--- config.mk ---
export PLATFORM = ihp-sg13g2
export DESIGN_NAME = uart_tx
export DESIGN_NICKNAME = d
export VERILOG_FILES = /design/src/rtl/uart_tx.sv
export SDC_FILE = /design/constraint.sdc
export NUM_CORES = 1
export LEC_CHECK = 0
export BUFFER_PORTS_ARGS = -buffer_cell sg13g2_buf_2
export CAP_MARGIN = 20
export CORE_UTILIZATION = 40
export CTS_CLUSTER_SIZE = 7
export DETAILED_ROUTE_END_ITERATION = 16
export SYNTH_ARGS = -nofsm -noshare
export SYNTH_HDL_FRONTEND = slang
export SYNTH_SLANG_ARGS = --single-unit
--- constraint.sdc ---
create_clock -name CLK -period 1.6 [get_ports CLK]
set_input_delay 0.08 -clock CLK [delete_from_list [all_inputs] [get_ports CLK]]
set_output_delay 0.08 -clock CLK [all_outputs]
set_load 0.02 [all_outputs]
--- src/rtl/uart_tx.sv ---
// UART transmitter: start bit, DATA_WIDTH data bits LSB first, optional
// even/odd parity bit, one stop bit. Each bit lasts Prescale clock cycles.
module uart_tx #(
  parameter  int unsigned DATA_WIDTH = 8,
  parameter  int unsigned PRESCALE   = 32,
  localparam int unsigned PW         = $clog2(PRESCALE) + 1,
  localparam int unsigned BW         = (DATA_WIDTH > 1) ? $clog2(DATA_WIDTH) : 1
) (
  input  logic                  CLK,
  input  logic                  RST,
  input  logic [DATA_WIDTH-1:0] P_Data,
  input  logic                  Data_Valid,
  input  logic                  PAR_EN,
  input  logic                  PAR_TYP,
  input  logic [PW-1:0]         Prescale,
  output logic                  TX_OUT,
  output logic                  Busy
);

  typedef enum logic [2:0] {
    IDLE   = 3'd0,
    START  = 3'd1,
    DATA   = 3'd2,
    PARITY = 3'd3,
    STOP   = 3'd4
  } state_t;

  state_t                state;
  logic [PW-1:0]         edge_cnt;
  logic [PW-1:0]         presc_r;
  logic [BW-1:0]         bit_cnt;
  logic [DATA_WIDTH-1:0] data_r;
  logic                  par_en_r;
  logic                  par_typ_r;

  logic                  bit_done;
  logic                  last_bit;
  logic [BW-1:0]         bit_nxt;
  logic                  par_bit;
  logic [PW-1:0]         presc_eff;

  // Bit timing and frame helpers derived from the latched frame
  assign bit_done  = (edge_cnt == presc_r - PW'(1));
  assign last_bit  = (bit_cnt == BW'(DATA_WIDTH - 1));
  assign bit_nxt   = bit_cnt + BW'(1);
  assign par_bit   = (^data_r) ^ par_typ_r;
  assign presc_eff = (Prescale == '0) ? PW'(1) : Prescale;

  // Frame FSM with registered line and busy outputs
  always_ff @(posedge CLK) begin
    if (!RST) begin
      state     <= IDLE;
      edge_cnt  <= '0;
      presc_r   <= '0;
      bit_cnt   <= '0;
      data_r    <= '0;
      par_en_r  <= 1'b0;
      par_typ_r <= 1'b0;
      TX_OUT    <= 1'b1;
      Busy      <= 1'b0;
    end else begin
      case (state)
        IDLE: begin
          TX_OUT   <= 1'b1;
          Busy     <= 1'b0;
          edge_cnt <= '0;
          bit_cnt  <= '0;
          if (Data_Valid) begin
            data_r    <= P_Data;
            par_en_r  <= PAR_EN;
            par_typ_r <= PAR_TYP;
            presc_r   <= presc_eff;
            state     <= START;
            TX_OUT    <= 1'b0;
            Busy      <= 1'b1;
          end
        end

        START: begin
          if (bit_done) begin
            edge_cnt <= '0;
            bit_cnt  <= '0;
            state    <= DATA;
            TX_OUT   <= data_r[0];
          end else begin
            edge_cnt <= edge_cnt + PW'(1);
          end
        end

        DATA: begin
          if (bit_done) begin
            edge_cnt <= '0;
            if (last_bit) begin
              bit_cnt <= '0;
              if (par_en_r) begin
                state  <= PARITY;
                TX_OUT <= par_bit;
              end else begin
                state  <= STOP;
                TX_OUT <= 1'b1;
              end
            end else begin
              bit_cnt <= bit_nxt;
              TX_OUT  <= data_r[bit_nxt];
            end
          end else begin
            edge_cnt <= edge_cnt + PW'(1);
          end
        end

        PARITY: begin
          if (bit_done) begin
            edge_cnt <= '0;
            state    <= STOP;
            TX_OUT   <= 1'b1;
          end else begin
            edge_cnt <= edge_cnt + PW'(1);
          end
        end

        STOP: begin
          if (bit_done) begin
            edge_cnt <= '0;
            state    <= IDLE;
            TX_OUT   <= 1'b1;
            Busy     <= 1'b0;
          end else begin
            edge_cnt <= edge_cnt + PW'(1);
          end
        end

        default: begin
          state    <= IDLE;
          edge_cnt <= '0;
          bit_cnt  <= '0;
          TX_OUT   <= 1'b1;
          Busy     <= 1'b0;
        end
      endcase
    end
  end

endmodule
==> impl_metrics.csv, run 1 <==
group,metric,value,unit
sta,finClkSkew,0.00353,ns
critical_path,cp_max_fo,6,
sta,hold_viol_final,0,
logic_synthesis,synth_top_area_frac,0.436,
logic_synthesis,yosys.area.top_type,"dfrbpq_1",
logic_synthesis,synth_flop_cell,"dfrbpq_1",
critical_path,worstSetupStartpointType,"register",
clocking,numCtsBuffers,9,
logic_synthesis,yosysMostFrequentCell,"nand2_1",
flow_run,cap_violations,0,
route,drc,0,
cells_and_area,fin_util,0.496,
logic_synthesis,ys_warn_count,1,
clocking,clockRootBuffer,"buf_4",
sta,worstMarginPinSlew,0.336,ns
min_path,min-delay-path-class,"in2reg",
floorplanning,num_rows,23,
cells_and_area,antenna_cells,0,
critical_path,crit_arrival,1.58,ns
sta,drv_fanout,0,
power_and_ir_drop,ir_worst_vdd,4.12,mV
route,via_per_inst,5.60,
logic_synthesis,synth_cell_types,29,
critical_path,crit_type,"reg2reg",
clocking,clk_latency,0.22,ns
route,first_iter_violations,103,
floorplanning,start_util,0.425,
floorplanning,dieWidth,127,um
route,wire_per_inst,19.9,um
floorplanning,io-pin-count,21,
global_route,grt_pass1_vias,1624,
run_status,status,"finished, final reports clean",
cells_and_area,syn_to_final_growth,16.8,%
sta,setup-tns-final,0,ns
floorplanning,die_area,16100,sq um
power_and_ir_drop,p_leak,261,nW
clocking,cts_setup_buffers,0,
sta,setup_viol,0,
sta,fin_ws,0.115,ns
placement,place_congestion,0.502,
sta,slew_viol_final,0,
route,ant_nets,0,
sta,rsz0062_at_grt,"false",
sta,maxSlewHeadroom,0.866,
sta,max_freq,0.673,GHz
clocking,cts.hold.buffers_added,0,
placement,dp_hpwl,4.48,mm
route,route.vias.total,1612,
floorplanning,nWellTaps,0,
logic_synthesis,synthTopCellsByCount,"34 x nand2_1, 30 x dfrbpq_1, 27 x a21oi_1, 18 x nor2_1",
cells_and_area,drive_above_1_share,0.122,
placement,dp_slack,0.161,ns
cells_and_area,fillers,473,
global_route,grt_pass1_wl,9.58,mm
floorplanning,fp.dieH,127,um
critical_path,cp.required,1.69,ns
global_route,grt_max_degree,9,
clocking,path_clk_slew,0.04,ns
global_route,track_usage,0.0552,
power_and_ir_drop,cellPowerDensity,420,nW/um^2
clocking,cts_tree,"built",
logic_synthesis,postSynthAreaPerCell,15.1,sq um
clocking,cts_sinks,30,
cells_and_area,layout.nets,307,
route,drt_pass1_iterations,4,
clocking,cts.htree.levels,3,
floorplanning,core_area,7930,sq um
logic_synthesis,syn_inst,223,
logic_synthesis,synth-seq-cells,30,
sta,post-route-period-util,0.928,
critical_path,crit_path_end_kind,"register",
route,routed_wirelength,5.73,mm
sta,period_needed,1.49,ns
placement,io_buffers,20,
clocking,clk_path_buf_depth,2,
global_route,overflow,0,
logic_synthesis,synth_area_leaders,"dfrbpq_1 44%, nand2_1 7.3%, a21oi_1 7.3%",
logic_synthesis,netlist_area,3370,sq um
logic_synthesis,ys_seq_area_frac,0.436,
global_route,antenna_found_initial,0,
[cell usage in the layout, fill, tap and decap left out, drive strengths merged, types with 6 or more instances in the layout]
| cell | count |
|---|---|
| nor2b | 8 |
| buf | 42 |
| tiehi | 30 |
| inv | 13 |
| xnor2 | 12 |
| nand3 | 8 |
| o21ai | 6 |
| dfrbpq | 30 |
| nand2 | 34 |
| nor2 | 18 |
| nand3b | 6 |
| a21oi | 27 |
| mux2 | 6 |
| and2 | 12 |
[routing by layer]
metal   up-vias  GRT usage  wire length (um)
Metal3       44     0.0931              2730
Metal1      892          -                 -
Metal2      676      0.132              2800
Metal4        0          0               201
Metal5        -          0                 0
[path summary, 6_finish.rpt]
path / start / end / slack, ns / cells after the start
hold reg to reg: Busy$_SDFFE_PN0P_ / Busy$_SDFFE_PN0P_ / 0.31 / 2
setup / recovery: presc_r[0]$_SDFFE_PN0P_ / edge_cnt[1]$_SDFF_PP0_ / 0.11 / 6
setup reg to reg: presc_r[0]$_SDFFE_PN0P_ / edge_cnt[1]$_SDFF_PP0_ / 0.11 / 6
hold / removal: P_Data[5] / data_r[5]$_SDFFE_PN0P_ / 0.03 / 3
[power by group]
| group | internal, mW | switching [mW] |
|---|---|---|
| clock network | 0.209 | 0.181 |
| logic | 0.0826 | 0.100 |
| registers | 1.06 | 0.0241 |
[kinds of logic after synthesis]
| group | count (synthesis) | synth area share |
|---|---|---|
| and+or+nand+nor | 110 | 0.295 |
| AOI/OAI and AO/OA | 40 | 0.118 |
| DFF | 30 | 0.436 |
| buffers and inverters | 19 | 0.0361 |
| xor gates and xnor gates | 16 | 0.0689 |
| muxes | 7 | 0.0436 |
| other | 1 | 0.00215 |
[sequential cells by signal, summed over array words and instances, names as in the netlist]
name / cells
data_r: 8
edge_cnt: 6
presc_r: 6
bit_cnt: 3
state: 3
Busy: 1
TX_OUT: 1
par_en_r: 1
par_typ_r: 1
[metrics by stage]
step | cells | cell area [sq um] | hold slack (ns) | power (mW)
6_report | 288 | 3940 | 0.0264 | 1.65
5_1_grt | 288 | 3940 | 0.00727 | 1.74
4_1_cts | 288 | 3940 | 0.0116 | 1.67
3_5_place_dp | 277 | 3790 | 0.257 | 1.28
3_3_place_gp | 277 | 3790 | 0.250 | 1.27
2_1_floorplan | 252 | 3580 | 0.166 | 1.22
[worst max-delay path, stage by stage (launching register included)]
cell	delay [ns]
dfrbpq_1	0.23
nor4_2	0.19
xnor2_1	0.10
a221oi_1	0.27
or3_2	0.23
nand3_1	0.22
a21oi_1	0.11
[final cells by class]
cell class	count	area [sq um]	area share
Clock buffer	9	131	0.0332
Tie cell	30	218	0.0553
Timing Repair Buffer	33	276	0.0701
Clock inverter	2	10.9	0.00277
Multi-Input combinational cell	173	1770	0.450
Sequential cell	30	1470	0.373
Inverter	11	59.9	0.0152
[timing repair]
item / 4_1_cts / 5_1_grt
hold endpoints to repair: 0 / 0
setup endpoints to repair: 0 / 1
gates resized for setup: 0 / 0
(Power assumes the default switching activity.)
==> run 2, diff against run 1 <==
==> constraint.sdc (replaced) <==
create_clock -name CLK -period 1.8 [get_ports CLK]
set_input_delay 0.09 -clock CLK [delete_from_list [all_inputs] [get_ports CLK]]
set_output_delay 0.09 -clock CLK [all_outputs]
set_load 0.02 [all_outputs]
==> impl_metrics.csv, run 2 (same netlist as run 1, synthesis figures left out) <==
group,metric,value,unit
global_route,grt_pass1_vias,1628,
critical_path,worstSetupStartpointType,"register",
sta,fin_hold_ws,0.0344,ns
route,drc,0,
placement,dp_slack,0.381,ns
placement,dp_hpwl,4.51,mm
sta,post-route-period-util,0.803,
clocking,cts_setup_buffers,0,
route,routed_wirelength,5.80,mm
sta,hold_viol_final,0,
floorplanning,num_rows,23,
clocking,path_clk_slew,0.04,ns
sta,worstMarginPinSlew,0.319,ns
power_and_ir_drop,p_leak,261,nW
cells_and_area,layoutNonFillerInstCount,287,
route,ant_nets,0,
clocking,cts_tree,"built",
min_path,min-delay-path-class,"in2reg",
critical_path,r2r_cells,6,
cells_and_area,fillers,484,
cells_and_area,reg_top3,"data_r (8), edge_cnt (6), presc_r (6)",
cells_and_area,layout.nets,306,
critical_path,crit_arrival,1.54,ns
power_and_ir_drop,ir_worst_vdd,5.85,mV
clocking,clockRootBuffer,"buf_4",
cells_and_area,layout.cells.most_common,"nand2_1",
sta,maxSlewHeadroom,0.873,
min_path,min_from,"PAR_TYP",
floorplanning,die_area,16100,sq um
route,drt_pass1_iterations,4,
flow_run,cap_violations,0,
cells_and_area,top_register,"data_r",
critical_path,cp_max_fo,6,
route,wire_per_inst,20.2,um
critical_path,cp.required,1.90,ns
sta,period_needed,1.45,ns
sta,setup-tns-final,0,ns
cells_and_area,largest_register_ffs,8,
placement,place_inst,276,
critical_path,r2r_slack,0.35,ns
sta,setup_viol,0,
sta,drv_fanout,0,
route,route.vias.total,1617,
placement,dpl_cell_area,3790,sq um
floorplanning,io-pin-count,21,
global_route,grt_max_degree,9,
sta,rsz0062_at_grt,"false",
critical_path,rr_endpoint,"edge_cnt[1]$_SDFF_PP0_",
route,via_per_inst,5.63,
placement,place_congestion,0.506,
placement,io_buffers,20,
power_and_ir_drop,cellPowerDensity,374,nW/um^2
floorplanning,fp.dieH,127,um
min_path,min_path_cells,3,
clocking,cts_sinks,30,
clocking,cts.hold.buffers_added,0,
route,first_iter_violations,118,
floorplanning,dieWidth,127,um
clocking,numCtsBuffers,9,
floorplanning,nWellTaps,0,
cells_and_area,antenna_cells,0,
clocking,clk_path_buf_depth,2,
run_status,status,"finished, final reports clean",
global_route,overflow,0,
critical_path,timing.rr.start,"presc_r[1]$_SDFFE_PN0P_",
sta,finClkSkew,0.00454,ns
sta,fin_ws,0.355,ns
cells_and_area,drive_above_1_share,0.122,
cells_and_area,fin_util,0.495,
global_route,antenna_found_initial,0,
sta,max_freq,0.692,GHz
sta,slew_viol_final,0,
critical_path,crit_type,"reg2reg",
clocking,ctsResizeCount,0,
cells_and_area,layout_common_cells,"34 x nand2_1, 30 x dfrbpq_1, 30 x tiehi",
cells_and_area,syn_to_final_growth,16.6,%
min_path,worstHoldEndpoint,"par_typ_r$_SDFFE_PN0P_",
global_route,track_usage,0.0546,
critical_path,crit_path_end_kind,"register",
cells_and_area,design_area,3930,sq um
global_route,grt_pass1_wl,9.54,mm
clocking,cts.htree.levels,3,
floorplanning,start_util,0.425,
floorplanning,core_area,7930,sq um
power_and_ir_drop,power.total,1.47,mW
clocking,clk_latency,0.22,ns
-- run 2: worst max path at each step --
stage | from | endpoint | slack [ns] | cells past startpoint
2_1_floorplan | presc_r[1]$_SDFFE_PN0P_ | state[0]$_SDFFE_PN0P_ | 0.52 | 6
3_3_place_gp | presc_r[0]$_SDFFE_PN0P_ | state[0]$_SDFFE_PN0P_ | 0.41 | 6
3_5_place_dp | presc_r[1]$_SDFFE_PN0P_ | edge_cnt[1]$_SDFF_PP0_ | 0.38 | 6
4_1_cts | presc_r[2]$_SDFFE_PN0P_ | edge_cnt[1]$_SDFF_PP0_ | 0.33 | 6
5_1_grt | presc_r[1]$_SDFFE_PN0P_ | edge_cnt[1]$_SDFF_PP0_ | 0.19 | 6
6_report | presc_r[1]$_SDFFE_PN0P_ | edge_cnt[1]$_SDFF_PP0_ | 0.35 | 6
-- run 2: routing by layer --
layer | part of all wire | global-route usage | vias up | wire (um)
Metal5 | 0.0021 | 0 | - | 12
Metal4 | 0.035 | 0.00178 | 5 | 201
Metal3 | 0.47 | 0.0907 | 37 | 2720
Metal2 | 0.49 | 0.131 | 685 | 2860
Metal1 | - | - | 890 | -
-- run 2: power breakdown --
part	internal (mW)	total (mW)	switching, mW
sequential	0.940	0.961	0.0215
clock	0.185	0.345	0.159
combinational	0.0735	0.163	0.0893
-- run 2: worst max-delay path, stage by stage (launching register included) --
cell and delay [ns]:
dfrbpq_1 0.23, nor4_2 0.18, xnor2_1 0.09, a221oi_1 0.27, or3_2 0.22, nand3_1 0.22
a21oi_1 0.10
-- run 2: final cells by class --
| cell class | count | area [sq um] | area share |
|---|---|---|---|
| clock buffers | 9 | 131 | 0.0333 |
| clock inverters | 2 | 10.9 | 0.00277 |
| inverters | 11 | 59.9 | 0.0152 |
| multi-input cells | 173 | 1770 | 0.451 |
| flip-flops and latches | 30 | 1470 | 0.374 |
| tie cells | 30 | 218 | 0.0554 |
| repair buffers | 32 | 269 | 0.0684 |
==> run 3, diff against run 2 <==
==> constraint.sdc (replaced) <==
create_clock -name CLK -period 1.4 [get_ports CLK]
set_input_delay 0.07 -clock CLK [delete_from_list [all_inputs] [get_ports CLK]]
set_output_delay 0.07 -clock CLK [all_outputs]
set_load 0.02 [all_outputs]
==> impl_metrics.csv, run 3 (same netlist as run 1, synthesis figures left out) <==
group,metric,value,unit
run_status,status,"finished, final reports clean",
clocking,cts_sinks,30,
critical_path,timing.rr.start,"presc_r[2]$_SDFFE_PN0P_",
critical_path,r2r_slack,0.007,ns
min_path,min_from,"P_Data[4]",
sta,period_needed,1.39,ns
sta,max_freq,0.718,GHz
global_route,grt_pass1_vias,1702,
placement,io_buffers,20,
critical_path,r2r_cells,9,
route,first_iter_violations,84,
global_route,antenna_found_initial,0,
route,route.vias.total,1703,
cells_and_area,multi_input_area,1800,sq um
floorplanning,io-pin-count,21,
clocking,clockRootBuffer,"buf_4",
global_route,track_usage,0.0557,
route,wl_metal4,137,um
placement,dp_slack,-0.000164,ns
placement,place_inst,283,
cells_and_area,layout.nets,332,
cells_and_area,reg_top3,"data_r (8), edge_cnt (6), presc_r (6)",
cells_and_area,layoutNonFillerInstCount,313,
critical_path,crit_path_start,"presc_r[2]$_SDFFE_PN0P_",
clocking,numCtsBuffers,9,
critical_path,cp_max_fo,5,
global_route,grt_max_degree,9,
critical_path,crit_type,"reg2reg",
cells_and_area,top_register,"data_r",
placement,dp_hpwl,4.56,mm
clocking,clk_latency,0.22,ns
route,drc,0,
flow_run,cap_violations,0,
power_and_ir_drop,ir_worst_vdd,4.87,mV
sta,slew_viol_final,0,
route,via_per_inst,5.44,
cells_and_area,fillers,469,
critical_path,cp.required,1.50,ns
route,routed_wirelength,6.18,mm
cells_and_area,seq_area,1480,sq um
min_path,min_path_cells,3,
route,drt_pass1_iterations,4,
cells_and_area,largest_register_ffs,8,
cells_and_area,fin_util,0.530,
sta,drv_fanout,0,
sta,rsz0062_at_grt,"true",
sta,post-route-period-util,0.995,
power_and_ir_drop,p_leak,247,nW
cells_and_area,antenna_cells,0,
global_route,grt_pass1_wl,9.76,mm
cells_and_area,layout.cells.most_common,"nand2_1",
sta,maxSlewHeadroom,0.914,
route,metal3WireLength,2.74,mm
clocking,cts.htree.levels,3,
clocking,path_clk_slew,0.04,ns
cells_and_area,syn_to_final_growth,24.8,%
critical_path,worstSetupStartpointType,"register",
placement,place_congestion,0.501,
sta,worstMarginPinSlew,0.216,ns
floorplanning,dieWidth,127,um
route,wire_per_inst,19.7,um
cells_and_area,layout_common_cells,"34 x nand2_1, 30 x tiehi, 28 x buf_1",
global_route,overflow,0,
min_path,min-delay-path-class,"in2reg",
floorplanning,start_util,0.425,
floorplanning,fp.dieH,127,um
route,metal2_length,3.30,mm
critical_path,crit_arrival,1.49,ns
floorplanning,nWellTaps,0,
clocking,cts_tree,"built",
power_and_ir_drop,cellPowerDensity,460,nW/um^2
sta,fin_ws,0.00671,ns
cells_and_area,drive_above_1_share,0.157,
clocking,clk_path_buf_depth,2,
critical_path,crit_path_end_kind,"register",
sta,finClkSkew,0.00444,ns
floorplanning,core_area,7930,sq um
sta,setup-tns-final,0,ns
floorplanning,num_rows,23,
floorplanning,die_area,16100,sq um
sta,fin_hold_ws,0.0204,ns
sta,setup_viol,0,
sta,hold_viol_final,0,
route,ant_nets,0,
==> run 3: changes by cell type in the layout (fill, tap and decap cells not counted) <==
cell,change
nor4_2,+1
buf_1,+16
dlygate4sd3_1,+4
dfrbpq_1,-4
dfrbpq_2,+4
a21oi_1,-3
nor4_1,-1
buf_4,+1
buf_2,+5
a21oi_2,+3
==> run 3: final timing paths <==
path / to
worst min register to register: Busy$_SDFFE_PN0P_
worst min-delay path: data_r[4]$_SDFFE_PN0P_
worst max-delay path: bit_cnt[1]$_SDFFE_PN0P_
worst max register to register: bit_cnt[1]$_SDFFE_PN0P_
==> run 3: layout make-up <==
| cell class | instances | area share |
|---|---|---|
| clock buffers | 9 | 0.0311 |
| clock inverters | 2 | 0.00259 |
| inverters | 11 | 0.0142 |
| multi-input cells | 173 | 0.428 |
| flip-flops and latches | 30 | 0.351 |
| tie cells | 30 | 0.0518 |
| repair buffers | 58 | 0.121 |
==> run 3: worst max-delay path: stages (launching register included) <==
cell and delay [ns]:
dfrbpq_2 0.20, or4_2 0.25, nor4_2 0.17, a221oi_1 0.07
buf_2 0.12, nor3_2 0.10, buf_2 0.12, buf_2 0.10
a21oi_1 0.06, a21oi_1 0.07
==> run 3: layer usage <==
layer | global-route usage | part of all wire | vias to the layer above
Metal1 | - | - | 940
Metal2 | 0.133 | 0.53 | 737
Metal3 | 0.0940 | 0.44 | 26
Metal4 | 0 | 0.022 | 0
Metal5 | 0 | 0 | -
==> run 3: timing repair <==
action / in CTS / in global routing
gates resized for setup: 2 / 7
hold buffers: 0 / 4
hold endpoints to repair: 0 / 4
endpoints found under the setup margin: 10 / 14
pin swaps: 3 / 11
setup buffers: 4 / 12
==> run 3: power breakdown <==
| group | internal, mW | switching (mW) |
|---|---|---|
| logic | 0.119 | 0.131 |
| registers | 1.21 | 0.0248 |
| clock network | 0.239 | 0.209 |
| total | 1.57 | 0.364 |
==> run 3: through the flow <==
step	cell area (sq um)	total power [mW]
5_1_grt	4200	2.03
4_1_cts	4010	1.92
6_report	4200	1.93
2_1_floorplan	3580	1.39
3_5_place_dp	3840	1.46
3_3_place_gp	3840	1.46
